$ cat src/rtl/qspi_sram_engine.sv
// SPI/SQI serial-SRAM transfer engine: one read or write per command handshake,
// serialising opcode, address, dummy and data slots onto SIO with SCK = clk/2.
module qspi_sram_engine #(
    parameter int         ADDR_BITS    = 24,
    parameter int         DATA_BYTES   = 4,
    parameter int         DUMMY_CYCLES = 2,
    parameter int         CS_GAP       = 2,
    parameter logic [7:0] WRITE_OP     = 8'h02,
    parameter logic [7:0] READ_OP      = 8'h03,
    localparam int        LEN_W        = $clog2(DATA_BYTES + 1)
) (
    input  logic                    clk,
    input  logic                    reset,
    input  logic                    cmd_valid,
    output logic                    cmd_ready,
    input  logic                    cmd_we,
    input  logic                    cmd_quad,
    input  logic [ADDR_BITS-1:0]    cmd_addr,
    input  logic [LEN_W-1:0]        cmd_len,
    input  logic [8*DATA_BYTES-1:0] cmd_wdata,
    output logic                    rsp_valid,
    output logic [8*DATA_BYTES-1:0] rsp_rdata,
    output logic                    busy,
    output logic                    cs_n,
    output logic                    sck,
    output logic [3:0]              sio_out,
    output logic [3:0]              sio_oe,
    input  logic [3:0]              sio_in
);

    // state   | meaning
    // S_IDLE  | waiting for a command, cmd_ready high
    // S_CMD   | opcode slots
    // S_ADDR  | address slots
    // S_DUMMY | quad-read turnaround slots, SIO released
    // S_WDATA | write data slots
    // S_RDATA | read data slots, sampling SIO
    // S_GAP   | cs_n high recovery time after a transfer
    typedef enum logic [2:0] {
        S_IDLE, S_CMD, S_ADDR, S_DUMMY, S_WDATA, S_RDATA, S_GAP
    } state_t;

    localparam int DW = 8 * DATA_BYTES;
    localparam int FW = 8 + ADDR_BITS + DW;

    function automatic int imax(input int a, input int b);
        return (a > b) ? a : b;
    endfunction

    localparam int CMAX = imax(imax(imax(8, ADDR_BITS), imax(DW, DUMMY_CYCLES)), CS_GAP);
    localparam int CW   = $clog2(CMAX + 1);

    state_t            state, state_n;
    logic              we_q, quad_q, phase;
    logic [LEN_W-1:0]  len_q, len_eff;
    logic [CW-1:0]     cnt;
    logic [FW-1:0]     tx_sr;
    logic [DW-1:0]     rx_sr, rx_next, rdata_n, wstream;
    logic              active, slot_end, tx_slot, last_slot;

    // Down-counter preload: slots remaining in the phase being entered, minus one.
    function automatic logic [CW-1:0] load_cnt(input state_t s, input logic quad,
                                               input logic [LEN_W-1:0] len);
        int n;
        n = 1;
        case (s)
            S_CMD:            n = quad ? 2 : 8;
            S_ADDR:           n = quad ? ADDR_BITS / 4 : ADDR_BITS;
            S_DUMMY:          n = DUMMY_CYCLES;
            S_WDATA, S_RDATA: n = quad ? 2 * int'(len) : 8 * int'(len);
            S_GAP:            n = CS_GAP;
            default:          n = 1;
        endcase
        return CW'(n - 1);
    endfunction

    assign cmd_ready = (state == S_IDLE);
    assign busy      = ~cmd_ready;
    assign len_eff   = (cmd_len == '0 || int'(cmd_len) > DATA_BYTES) ? LEN_W'(DATA_BYTES) : cmd_len;
    assign active    = (state == S_CMD) || (state == S_ADDR) || (state == S_DUMMY) ||
                       (state == S_WDATA) || (state == S_RDATA);
    assign slot_end  = active && phase;
    assign last_slot = slot_end && (cnt == '0);

    always_comb begin
        state_n = state;
        case (state)
            S_IDLE:  if (cmd_valid) state_n = S_CMD;
            S_CMD:   if (last_slot) state_n = S_ADDR;
            S_ADDR:  if (last_slot) begin
                         if (we_q)                              state_n = S_WDATA;
                         else if (quad_q && DUMMY_CYCLES > 0)   state_n = S_DUMMY;
                         else                                   state_n = S_RDATA;
                     end
            S_DUMMY: if (last_slot) state_n = S_RDATA;
            S_WDATA, S_RDATA: if (last_slot) state_n = S_GAP;
            S_GAP:   if (cnt == '0) state_n = S_IDLE;
            default: state_n = S_IDLE;
        endcase

        cs_n    = 1'b1;
        sck     = 1'b0;
        sio_oe  = 4'h0;
        sio_out = 4'h0;
        tx_slot = (state == S_CMD) || (state == S_ADDR) || (state == S_WDATA);
        if (active) begin
            cs_n = 1'b0;
            sck  = phase;
            if (quad_q) begin
                sio_oe  = tx_slot ? 4'hF : 4'h0;
                sio_out = tx_slot ? tx_sr[FW-1 -: 4] : 4'h0;
            end else begin
                // WP#/HOLD# held high, sio[1] left as the MISO input
                sio_oe  = 4'b1101;
                sio_out = {2'b11, 1'b0, tx_slot & tx_sr[FW-1]};
            end
        end

        rx_next = quad_q ? {rx_sr[DW-5:0], sio_in} : {rx_sr[DW-2:0], sio_in[1]};
        rdata_n = '0;
        for (int k = 0; k < DATA_BYTES; k++) begin
            if (k < int'(len_q)) rdata_n[8*k +: 8] = rx_next[8*(int'(len_q) - 1 - k) +: 8];
        end

        wstream = '0;
        for (int k = 0; k < DATA_BYTES; k++) begin
            wstream[DW-1-8*k -: 8] = cmd_wdata[8*k +: 8];
        end
    end

    always_ff @(posedge clk) begin
        if (reset) begin
            state     <= S_IDLE;
            we_q      <= 1'b0;
            quad_q    <= 1'b0;
            len_q     <= '0;
            phase     <= 1'b0;
            cnt       <= '0;
            tx_sr     <= '0;
            rx_sr     <= '0;
            rsp_valid <= 1'b0;
            rsp_rdata <= '0;
        end else begin
            state     <= state_n;
            rsp_valid <= 1'b0;
            case (state)
                S_IDLE: if (cmd_valid) begin
                    we_q   <= cmd_we;
                    quad_q <= cmd_quad;
                    len_q  <= len_eff;
                    tx_sr  <= {cmd_we ? WRITE_OP : READ_OP, cmd_addr, wstream};
                    rx_sr  <= '0;
                    phase  <= 1'b0;
                    cnt    <= load_cnt(S_CMD, cmd_quad, len_eff);
                end
                S_GAP: if (cnt != '0) cnt <= cnt - CW'(1);
                default: begin
                    phase <= ~phase;
                    if (phase) begin
                        tx_sr <= quad_q ? (tx_sr << 4) : (tx_sr << 1);
                        if (state == S_RDATA) rx_sr <= rx_next;
                        cnt <= (state_n != state) ? load_cnt(state_n, quad_q, len_q) : cnt - CW'(1);
                        if (state_n == S_GAP) begin
                            rsp_valid <= 1'b1;
                            rsp_rdata <= we_q ? '0 : rdata_n;
                        end
                    end
                end
            endcase
        end
    end

endmodule

$ cat config.mk
export PLATFORM = asap7
export DESIGN_NAME = qspi_sram_engine
export DESIGN_NICKNAME = d
export VERILOG_FILES = /design/src/rtl/qspi_sram_engine.sv
export SDC_FILE = /design/constraint.sdc
export NUM_CORES = 1
export LEC_CHECK = 0
export BUFFER_PORTS_ARGS = -buffer_cell BUFx3_ASAP7_75t_R
export CORE_MARGIN = 2
export CORE_UTILIZATION = 33
export CORNER = WC
export DETAILED_ROUTE_END_ITERATION = 16
export PLACE_DENSITY_LB_ADDON = 0.3
export RECOVER_POWER = 50
export SETUP_SLACK_MARGIN = 40.0
export SKIP_CTS_REPAIR_TIMING = 1
export SLEW_MARGIN = 10
export SYNTH_ARGS = -nofsm -noshare
export SYNTH_HDL_FRONTEND = slang
export SYNTH_SLANG_ARGS = --single-unit
$ cat constraint.sdc
# times in ps, capacitances in fF
create_clock -name clk -period 600 [get_ports clk]
set_input_delay 150 -clock clk [delete_from_list [all_inputs] [get_ports clk]]
set_output_delay 150 -clock clk [all_outputs]
set_load 1 [all_outputs]
==> metrics.txt, run 1 <==
FILL cells 2027; Max-Cap Viols 0; Initial DRC Count 321; Residual DRC 0; vias per std cell 7.50; status finished with violations; CTS tree done; Critical Path Start Type flop; largest net degree at the start of global routing 86; CP Capture Type output port; share of cells above drive strength 1 45.8%; M3 wire length 1.64 mm; PD cells 4290 mW/mm^2; IR drop worst, VDD 1.49 mV; die boundary width 24.5 um; area post-placement 146 um^2; CP required 450 ps; most common cell after layout, fill and taps aside AO21x1; Hold/Removal Path Class in2reg; Die Y 24.5 um; I/O Buffers 112; Layout Skew 7.95 ps; Initial Utilization 33.6%; Core Util, Final 37.5%; RSZ-0062 raised after global routing true; Sw Ratio 28.3%; GRT Resource Usage Total 6.64%; M4 WL post-DR 292 um; CTS H-tree depth 4; routability congestion estimate 0.563; Sink Count 143; Cell Area, Synth 139 um^2; syn avg cell area 0.114 um^2; minimum clock period 600 ps; Final ANT Viol Nets 0; Site Rows 75; I/O pin total 113; routed via count 10778; Skew-Pair Late Insertion Delay 128 ps; clock slew at reported path FFs 24 ps; TNS Setup -0.0719 ps; commonest cells after routing, fill and taps aside AO21x1, OA211x2, DFFHQNx1; Tightest Pin Transition 266 ps; critical path class reg2out; Syn-to-layout area delta 11.7%; Final setup violation count 1; final net count 1342; TritonCTS Buffers 17; Root Buffer BUFx4; Worst EP arrival 450 ps; failing checks negative setup slack; pre-CTS setup slack 18.3 ps; Internal 475 uW; Sw Pwr 188 uW; Hold Fails Final Rpt 0; post-synthesis register bit count 143; Die ar. 601 um^2; Remaining Overflow, GRT 0; Tcrit/Tclk final 100%; DRT M2 WL 1.41 mm; post-route cell area 155 um^2; power share of the sequential group 37.8%; multi-input logic area 79.7 um^2; Clock Tree Buf Depth 2; Ys Warns 3; Worst Slack Setup Final -0.0719 ps; Max Freq 1.67 GHz; first-pass iteration count of the detailed router 4; routed len/inst 2.42 um; Total Wirelength 3.48 mm; Min Hold Slack 70.3 ps; Rel. slew slack 16.9%; post-synthesis cell type count 34; HPWL Detailed 2.43 mm; top post-synthesis cells by area DFFHQNx1, OA211x2, AO21x1; Comb power frac 27.2%; global-route wire length before repair 5.20 mm; post-synthesis sequential area ratio 30.0%; vias in the first global route 9516; leakage power 2130 nW; FF/Latch Area 41.8 um^2; cells after synthesis 1219; number of diodes 0; Pins Over Slew Limit 0; crit path max fanout 5; Synth top area share 30.0%; area leader, netlist DFFHQNx1; Synth Net Count 1287; core area 413 um^2; clock network power share 35.0%
[stage by stage]
step                      total power [mW]  instances
after global routing                 0.687       1437
final                                0.666       1437
after CTS                            0.663       1413
after global placement               0.432       1381
after detailed placement             0.433       1381
after floorplan                      0.412       1219
[sequential cells by signal, indices dropped and copies added (netlist names)]
name	count
cnt	6
len_q	3
phase	1
quad_q	1
rsp_rdata	32
rsp_valid	1
rx_sr	31
state	3
tx_sr	64
we_q	1
[critical path, cell delays in order, from the launching register on]
cell	delay (ps)
DFFHQNx1	96
AND3x4	57
INVx6	16
BUFx16f	30
OA211x2	61
OA21x2	32
BUFx3	28
[synthesized netlist by cell type, drive strengths merged]
cell type and instances:
AND2 72, AND3 28, AND4 2, AND5 1, AO21 143, AO22 2, AO221 1, AO32 11
AOI21 21, AOI211 4, AOI22 1, AOI221 3, BUF 170, DFFHQN 143, INV 113, MAJ 1
NAND2 89, NAND3 1, NOR2 57, OA21 53, OA211 142, OA222 1, OAI21 10, OAI22 36
OR2 66, OR3 40, OR5 1, XNOR2 3, XOR2 4
[logic make-up (layout without fill, tap and decap cells)]
kind of cell	after synthesis	in the layout	synth area share, %
XOR/XNOR	7	7	0.808
buffers and inverters	283	351	12.6
flip-flops	143	143	30.0
adder cells (fa/ha/maj)	1	1	0.0945
AO/OA/AOI/OAI	428	428	33.6
AND/OR/NAND/NOR	357	357	22.8
[path summary, 6_finish.rpt]
kind | startpoint | end | slack, ps | depth (start not counted)
worst max-delay path | state[1] | sio_out[2] | -0.07 | 6
worst min-delay path | cmd_len[1] | len_q[2] | 70 | 3
worst max register to register | state[0] | cnt[4] | 2 | 10
worst min register to register | tx_sr[58] | tx_sr[58] | 81 | 1
[power by group through the flow]
stage	sequential [mW]	combinational (mW)	clock, mW
3_5_place_dp	0.259	0.173	0
5_1_grt	0.252	0.190	0.245
3_3_place_gp	0.259	0.173	0
2_1_floorplan	0.258	0.154	0
4_1_cts	0.252	0.174	0.237
6_report	0.252	0.181	0.233
[routing by layer]
layer	vias up	GRT usage [%]	share of wire (%)
M1	4221	-	-
M2	5932	15.4	40
M3	528	12.2	47
M4	97	2.36	8.4
M5	0	2.54	4.1
M6	0	0	0
M7	-	0	0
[cell type report]
cell class	instances	area share, %
clock buffer	26	3.34
clock inverter	6	0.282
inverter	113	3.31
multi-input combinational	793	51.3
sequential	143	26.9
tap	150	2.82
timing repair buffer	206	12.0
(Power assumes the default switching activity.)
==> run 2: changes to the inputs <==
==> constraint.sdc (replaced) <==
# times in ps, capacitances in fF
create_clock -name clk -period 575 [get_ports clk]
set_input_delay 143.75 -clock clk [delete_from_list [all_inputs] [get_ports clk]]
set_output_delay 143.75 -clock clk [all_outputs]
set_load 1 [all_outputs]
==> metrics.txt, run 2 (synthesis gave the netlist of run 1 again) <==
RSZ-0062 raised after global routing true; Non-Filler Instances 1468; I/O pin total 113; PD cells 4630 mW/mm^2; Die ar. 601 um^2; failing checks negative setup slack; Sw Ratio 27.3%; HPWL Detailed 2.42 mm; GRT Resource Usage Total 6.72%; number of diodes 0; final net count 1373; critical path class reg2reg; Placed Cells 1407; pre-CTS setup slack -9.64 ps; minimum clock period 598 ps; Comb power frac 26.9%; Max Freq 1.67 GHz; Sink Count 143; Remaining Overflow, GRT 0; Clock Tree Buf Depth 2; Skew-Pair Late Insertion Delay 131 ps; vias in the first global route 9668; Residual DRC 0; status finished with violations; TNS Setup -183 ps; Tightest Pin Transition 211 ps; Hold Fails Final Rpt 0; CP Capture Type flop; die boundary width 24.5 um; Hold/Removal Path Class in2reg; I/O Buffers 112; TritonCTS Buffers 17; Top reg by flops tx_sr; Final setup violation count 11; core area 413 um^2; Internal 541 uW; Die Y 24.5 um; routed len/inst 2.43 um; routed via count 11071; Initial Utilization 33.6%; Sw Pwr 204 uW; max FFs per register 64; Rel. slew slack 34.1%; power share of the sequential group 35.1%; vias per std cell 7.54; Total Wirelength 3.57 mm; commonest cells after routing, fill and taps aside AO21x1, OA211x2, DFFHQNx1; routability congestion estimate 0.557; IR drop worst, VDD 1.75 mV; Tcrit/Tclk final 104%; CP required 681 ps; Worst Slack Setup Final -22.8 ps; most common cell after layout, fill and taps aside AO21x1; Site Rows 75; Layout Skew 9.18 ps; Top Registers tx_sr x64, rsp_rdata x32, rx_sr x31; post-route cell area 161 um^2; Root Buffer BUFx4; largest net degree at the start of global routing 109; Core Util, Final 39.0%; Syn-to-layout area delta 16.1%; Min Hold Slack 54.6 ps; first-pass iteration count of the detailed router 4; leakage power 2260 nW; Worst EP arrival 704 ps; Max-Cap Viols 0; Initial DRC Count 305; Pins Over Slew Limit 0; Pwr Total 747 uW; clock network power share 37.9%; CTS tree done; global-route wire length before repair 5.26 mm; clock slew at reported path FFs 25 ps; CTS H-tree depth 4; crit path max fanout 7; share of cells above drive strength 1 47.2%; Final ANT Viol Nets 0; area post-placement 148 um^2; Critical Path Start Type flop
[run 2: changes by cell type in the layout (fill, tap and decap cells not counted), moves of 3 or more]
cell	before	now
BUFx16f	2	7
BUFx2	63	76
BUFx24	2	7
BUFx6f	11	14
BUFx3	124	130
[run 2: final timing paths]
| check | from | end | slack, ps | depth (start not counted) |
|---|---|---|---|---|
| max | state[2] | cnt[4] | -23 | 10 |
| min | reset | tx_sr[56] | 55 | 2 |
| max reg2reg | state[2] | cnt[4] | -23 | 10 |
| min reg2reg | tx_sr[61] | tx_sr[61] | 82 | 1 |
[run 2: power by group through the flow]
| stage | clock [mW] | sequential [mW] | combinational [mW] |
|---|---|---|---|
| after floorplan | 0 | 0.269 | 0.161 |
| after global placement | 0 | 0.270 | 0.185 |
| after detailed placement | 0 | 0.270 | 0.185 |
| after CTS | 0.287 | 0.263 | 0.186 |
| after global routing | 0.296 | 0.263 | 0.211 |
| final | 0.283 | 0.263 | 0.201 |
[run 2: per-layer routing]
layer | vias up | part of all wire, % | GRT usage [%] | wire [um]
M1 | 4283 | - | - | -
M2 | 6064 | 41 | 16.0 | 1480
M3 | 618 | 46 | 12.5 | 1660
M4 | 104 | 8.4 | 1.98 | 298
M5 | 2 | 3.8 | 2.37 | 134
M6 | 0 | 0 | 0 | 0
M7 | - | 0 | 0 | 0
[run 2: worst max-delay path, stage by stage (launching register included)]
cell and delay, ps:
DFFHQNx1 102, AND3x4 57, INVx5 17, AND5x2 66, NOR2x1 21, OR3x1 52
OR5x1 93, OA211x2 78, AOI21x1 19, OA21x2 31, OA211x2 36
[run 2: layout make-up]
| class | count | area, um^2 |
|---|---|---|
| Multi-Input combinational cell | 793 | 79.7 |
| Sequential cell | 143 | 41.8 |
| Inverter | 113 | 5.09 |
| Clock inverter | 6 | 0.714 |
| Fill cell | 2053 | 252 |
| Clock buffer | 26 | 6.20 |
| Timing Repair Buffer | 237 | 23.4 |
| Tap cell | 150 | 4.37 |
==> run 3: changes to the inputs <==
--- a/config.mk
+++ b/config.mk
@@ -10,6 +10,7 @@
 export CORE_UTILIZATION = 33
 export CORNER = WC
 export DETAILED_ROUTE_END_ITERATION = 16
+export MAX_ROUTING_LAYER = M5
 export PLACE_DENSITY_LB_ADDON = 0.3
 export RECOVER_POWER = 50
 export SETUP_SLACK_MARGIN = 40.0
==> metrics.txt, run 3 (synthesis gave the netlist of run 1 again) <==
status finished with violations; failing checks negative setup slack; vias per std cell 7.48; crit path from state[1]; Max Freq 1.67 GHz; PD cells 4520 mW/mm^2; FF-to-FF End cnt[3]; CTS tree done; crit path max fanout 7; hold path cells 2; Die Y 24.5 um; M3 Use GR 12.6%; Root Buffer BUFx4; Residual DRC 0; Clock Tree Buf Depth 2; Worst EP arrival 713 ps; Rel. slew slack 13.1%; reg-to-reg startpoint state[1]; Placed Cells 1407; Initial Utilization 33.6%; Internal 512 uW; clock network power share 36.0%; Top Registers tx_sr x64, rsp_rdata x32, rx_sr x31; Non-Filler Instances 1454; Skew-Pair Late Insertion Delay 131 ps; routed via count 10873; Hold Path Sink tx_sr[57]; area post-placement 148 um^2; die boundary width 24.5 um; FF/Latch Area 41.8 um^2; I/O Buffers 112; CTS H-tree depth 4; Sw Ratio 27.7%; Syn-to-layout area delta 13.3%; RSZ-0062 raised after global routing true; number of diodes 0; final net count 1359; R2R cell count 11; Hold Crit Start reset; grt M4 use 2.08%; Tcrit/Tclk final 104%; Site Rows 75; Pins Over Slew Limit 0; Final ANT Viol Nets 0; Top reg by flops tx_sr; power share of the sequential group 36.9%; minimum clock period 599 ps; Layout Skew 10.1 ps; routability congestion estimate 0.613; multi-input logic area 79.7 um^2; Final setup violation count 11; critical path class reg2reg; Remaining Overflow, GRT 0; Initial DRC Count 267; first-pass iteration count of the detailed router 4; commonest cells after routing, fill and taps aside AO21x1, OA211x2, DFFHQNx1; max FFs per register 64; Worst Slack Setup Final -23.7 ps; HPWL Detailed 2.42 mm; clock slew at reported path FFs 24 ps; Total Wirelength 3.48 mm; most common cell after layout, fill and taps aside AO21x1; I/O pin total 113; Comb power frac 27.1%; Max-Cap Viols 0; Sink Count 143; Hold Fails Final Rpt 0; TritonCTS Buffers 17; CP required 690 ps; Die ar. 601 um^2; largest net degree at the start of global routing 109; CP Capture Type flop; global-route wire length before repair 5.22 mm; vias in the first global route 9799; Tightest Pin Transition 278 ps; Hold/Removal Path Class in2reg; post-route cell area 157 um^2; routed len/inst 2.39 um; busiest grt layer M2; share of cells above drive strength 1 46.6%; M2 track utilization from global routing 15.6%; IR drop worst, VDD 1.85 mV; GRT Resource Usage Total 8.67%; leakage power 2180 nW; Critical Path Start Type flop; pre-CTS setup slack -10.7 ps; Min Hold Slack 56.7 ps; FILL cells 2062; core area 413 um^2; Sw Pwr 197 uW; R2R Setup Slk -24 ps
==> run 3: cell types whose count changed in the layout (fill, tap and decap cells not counted), sizes merged <==
cell     delta
CKINVDC     -1
INV         -1
BUF        -12
==> run 3: how the worst max path moves through the flow <==
stage                     cells past startpoint    endpoint  slack, ps
final                                        11      cnt[3]        -24
after global routing                         11      cnt[3]        -39
after CTS                                     6  sio_out[2]       -100
after detailed placement                     10      cnt[4]        -11
after global placement                       10      cnt[4]       -0.7
after floorplan                              12      cnt[4]        -59
==> run 3: worst max-delay path: stages (launching register included) <==
cell and delay, ps:
DFFHQNx1 95, AND3x4 58, INVx6 18, AND5x2 66, NOR2x1 21, OR3x1 55
OR5x1 94, OA211x2 78, BUFx3 31, NAND2x1 14, AO21x1 30, AOI221x1 23
==> run 3: final cells by class <==
class                           count  area share [%]
Clock buffer                       28            3.59
Clock inverter                      4           0.204
Inverter                          113            3.24
Multi-Input combinational cell    793            50.7
Sequential cell                   143            26.5
Tap cell                          150            2.78
Timing Repair Buffer              223            12.9
==> run 3: metrics by stage <==
| stage | utilization [%] | total power [mW] | setup TNS (ps) |
|---|---|---|---|
| 2_1_floorplan | - | 0.430 | -119 |
| 3_3_place_gp | 35.9 | 0.455 | -0.695 |
| 3_5_place_dp | 35.9 | 0.455 | -22.0 |
| 4_1_cts | 37.4 | 0.707 | -599 |
| 5_1_grt | 38.1 | 0.732 | -355 |
| 6_report | 38.1 | 0.711 | -133 |
==> run 3: power groups by stage <==
stage               clock network (mW)  logic [mW]  registers, mW
floorplan                            0       0.161          0.269
global placement                     0       0.185          0.270
detailed placement                   0       0.185          0.270
CTS                              0.260       0.185          0.263
global route                     0.267       0.201          0.263
finish                           0.256       0.193          0.263
==> run 3: metal layers <==
metal / up-vias / wire length, um
M7: - / 0
M6: 0 / 0
M5: 0 / 139
M4: 110 / 274
M3: 543 / 1620
M2: 5965 / 1450
M1: 4255 / -
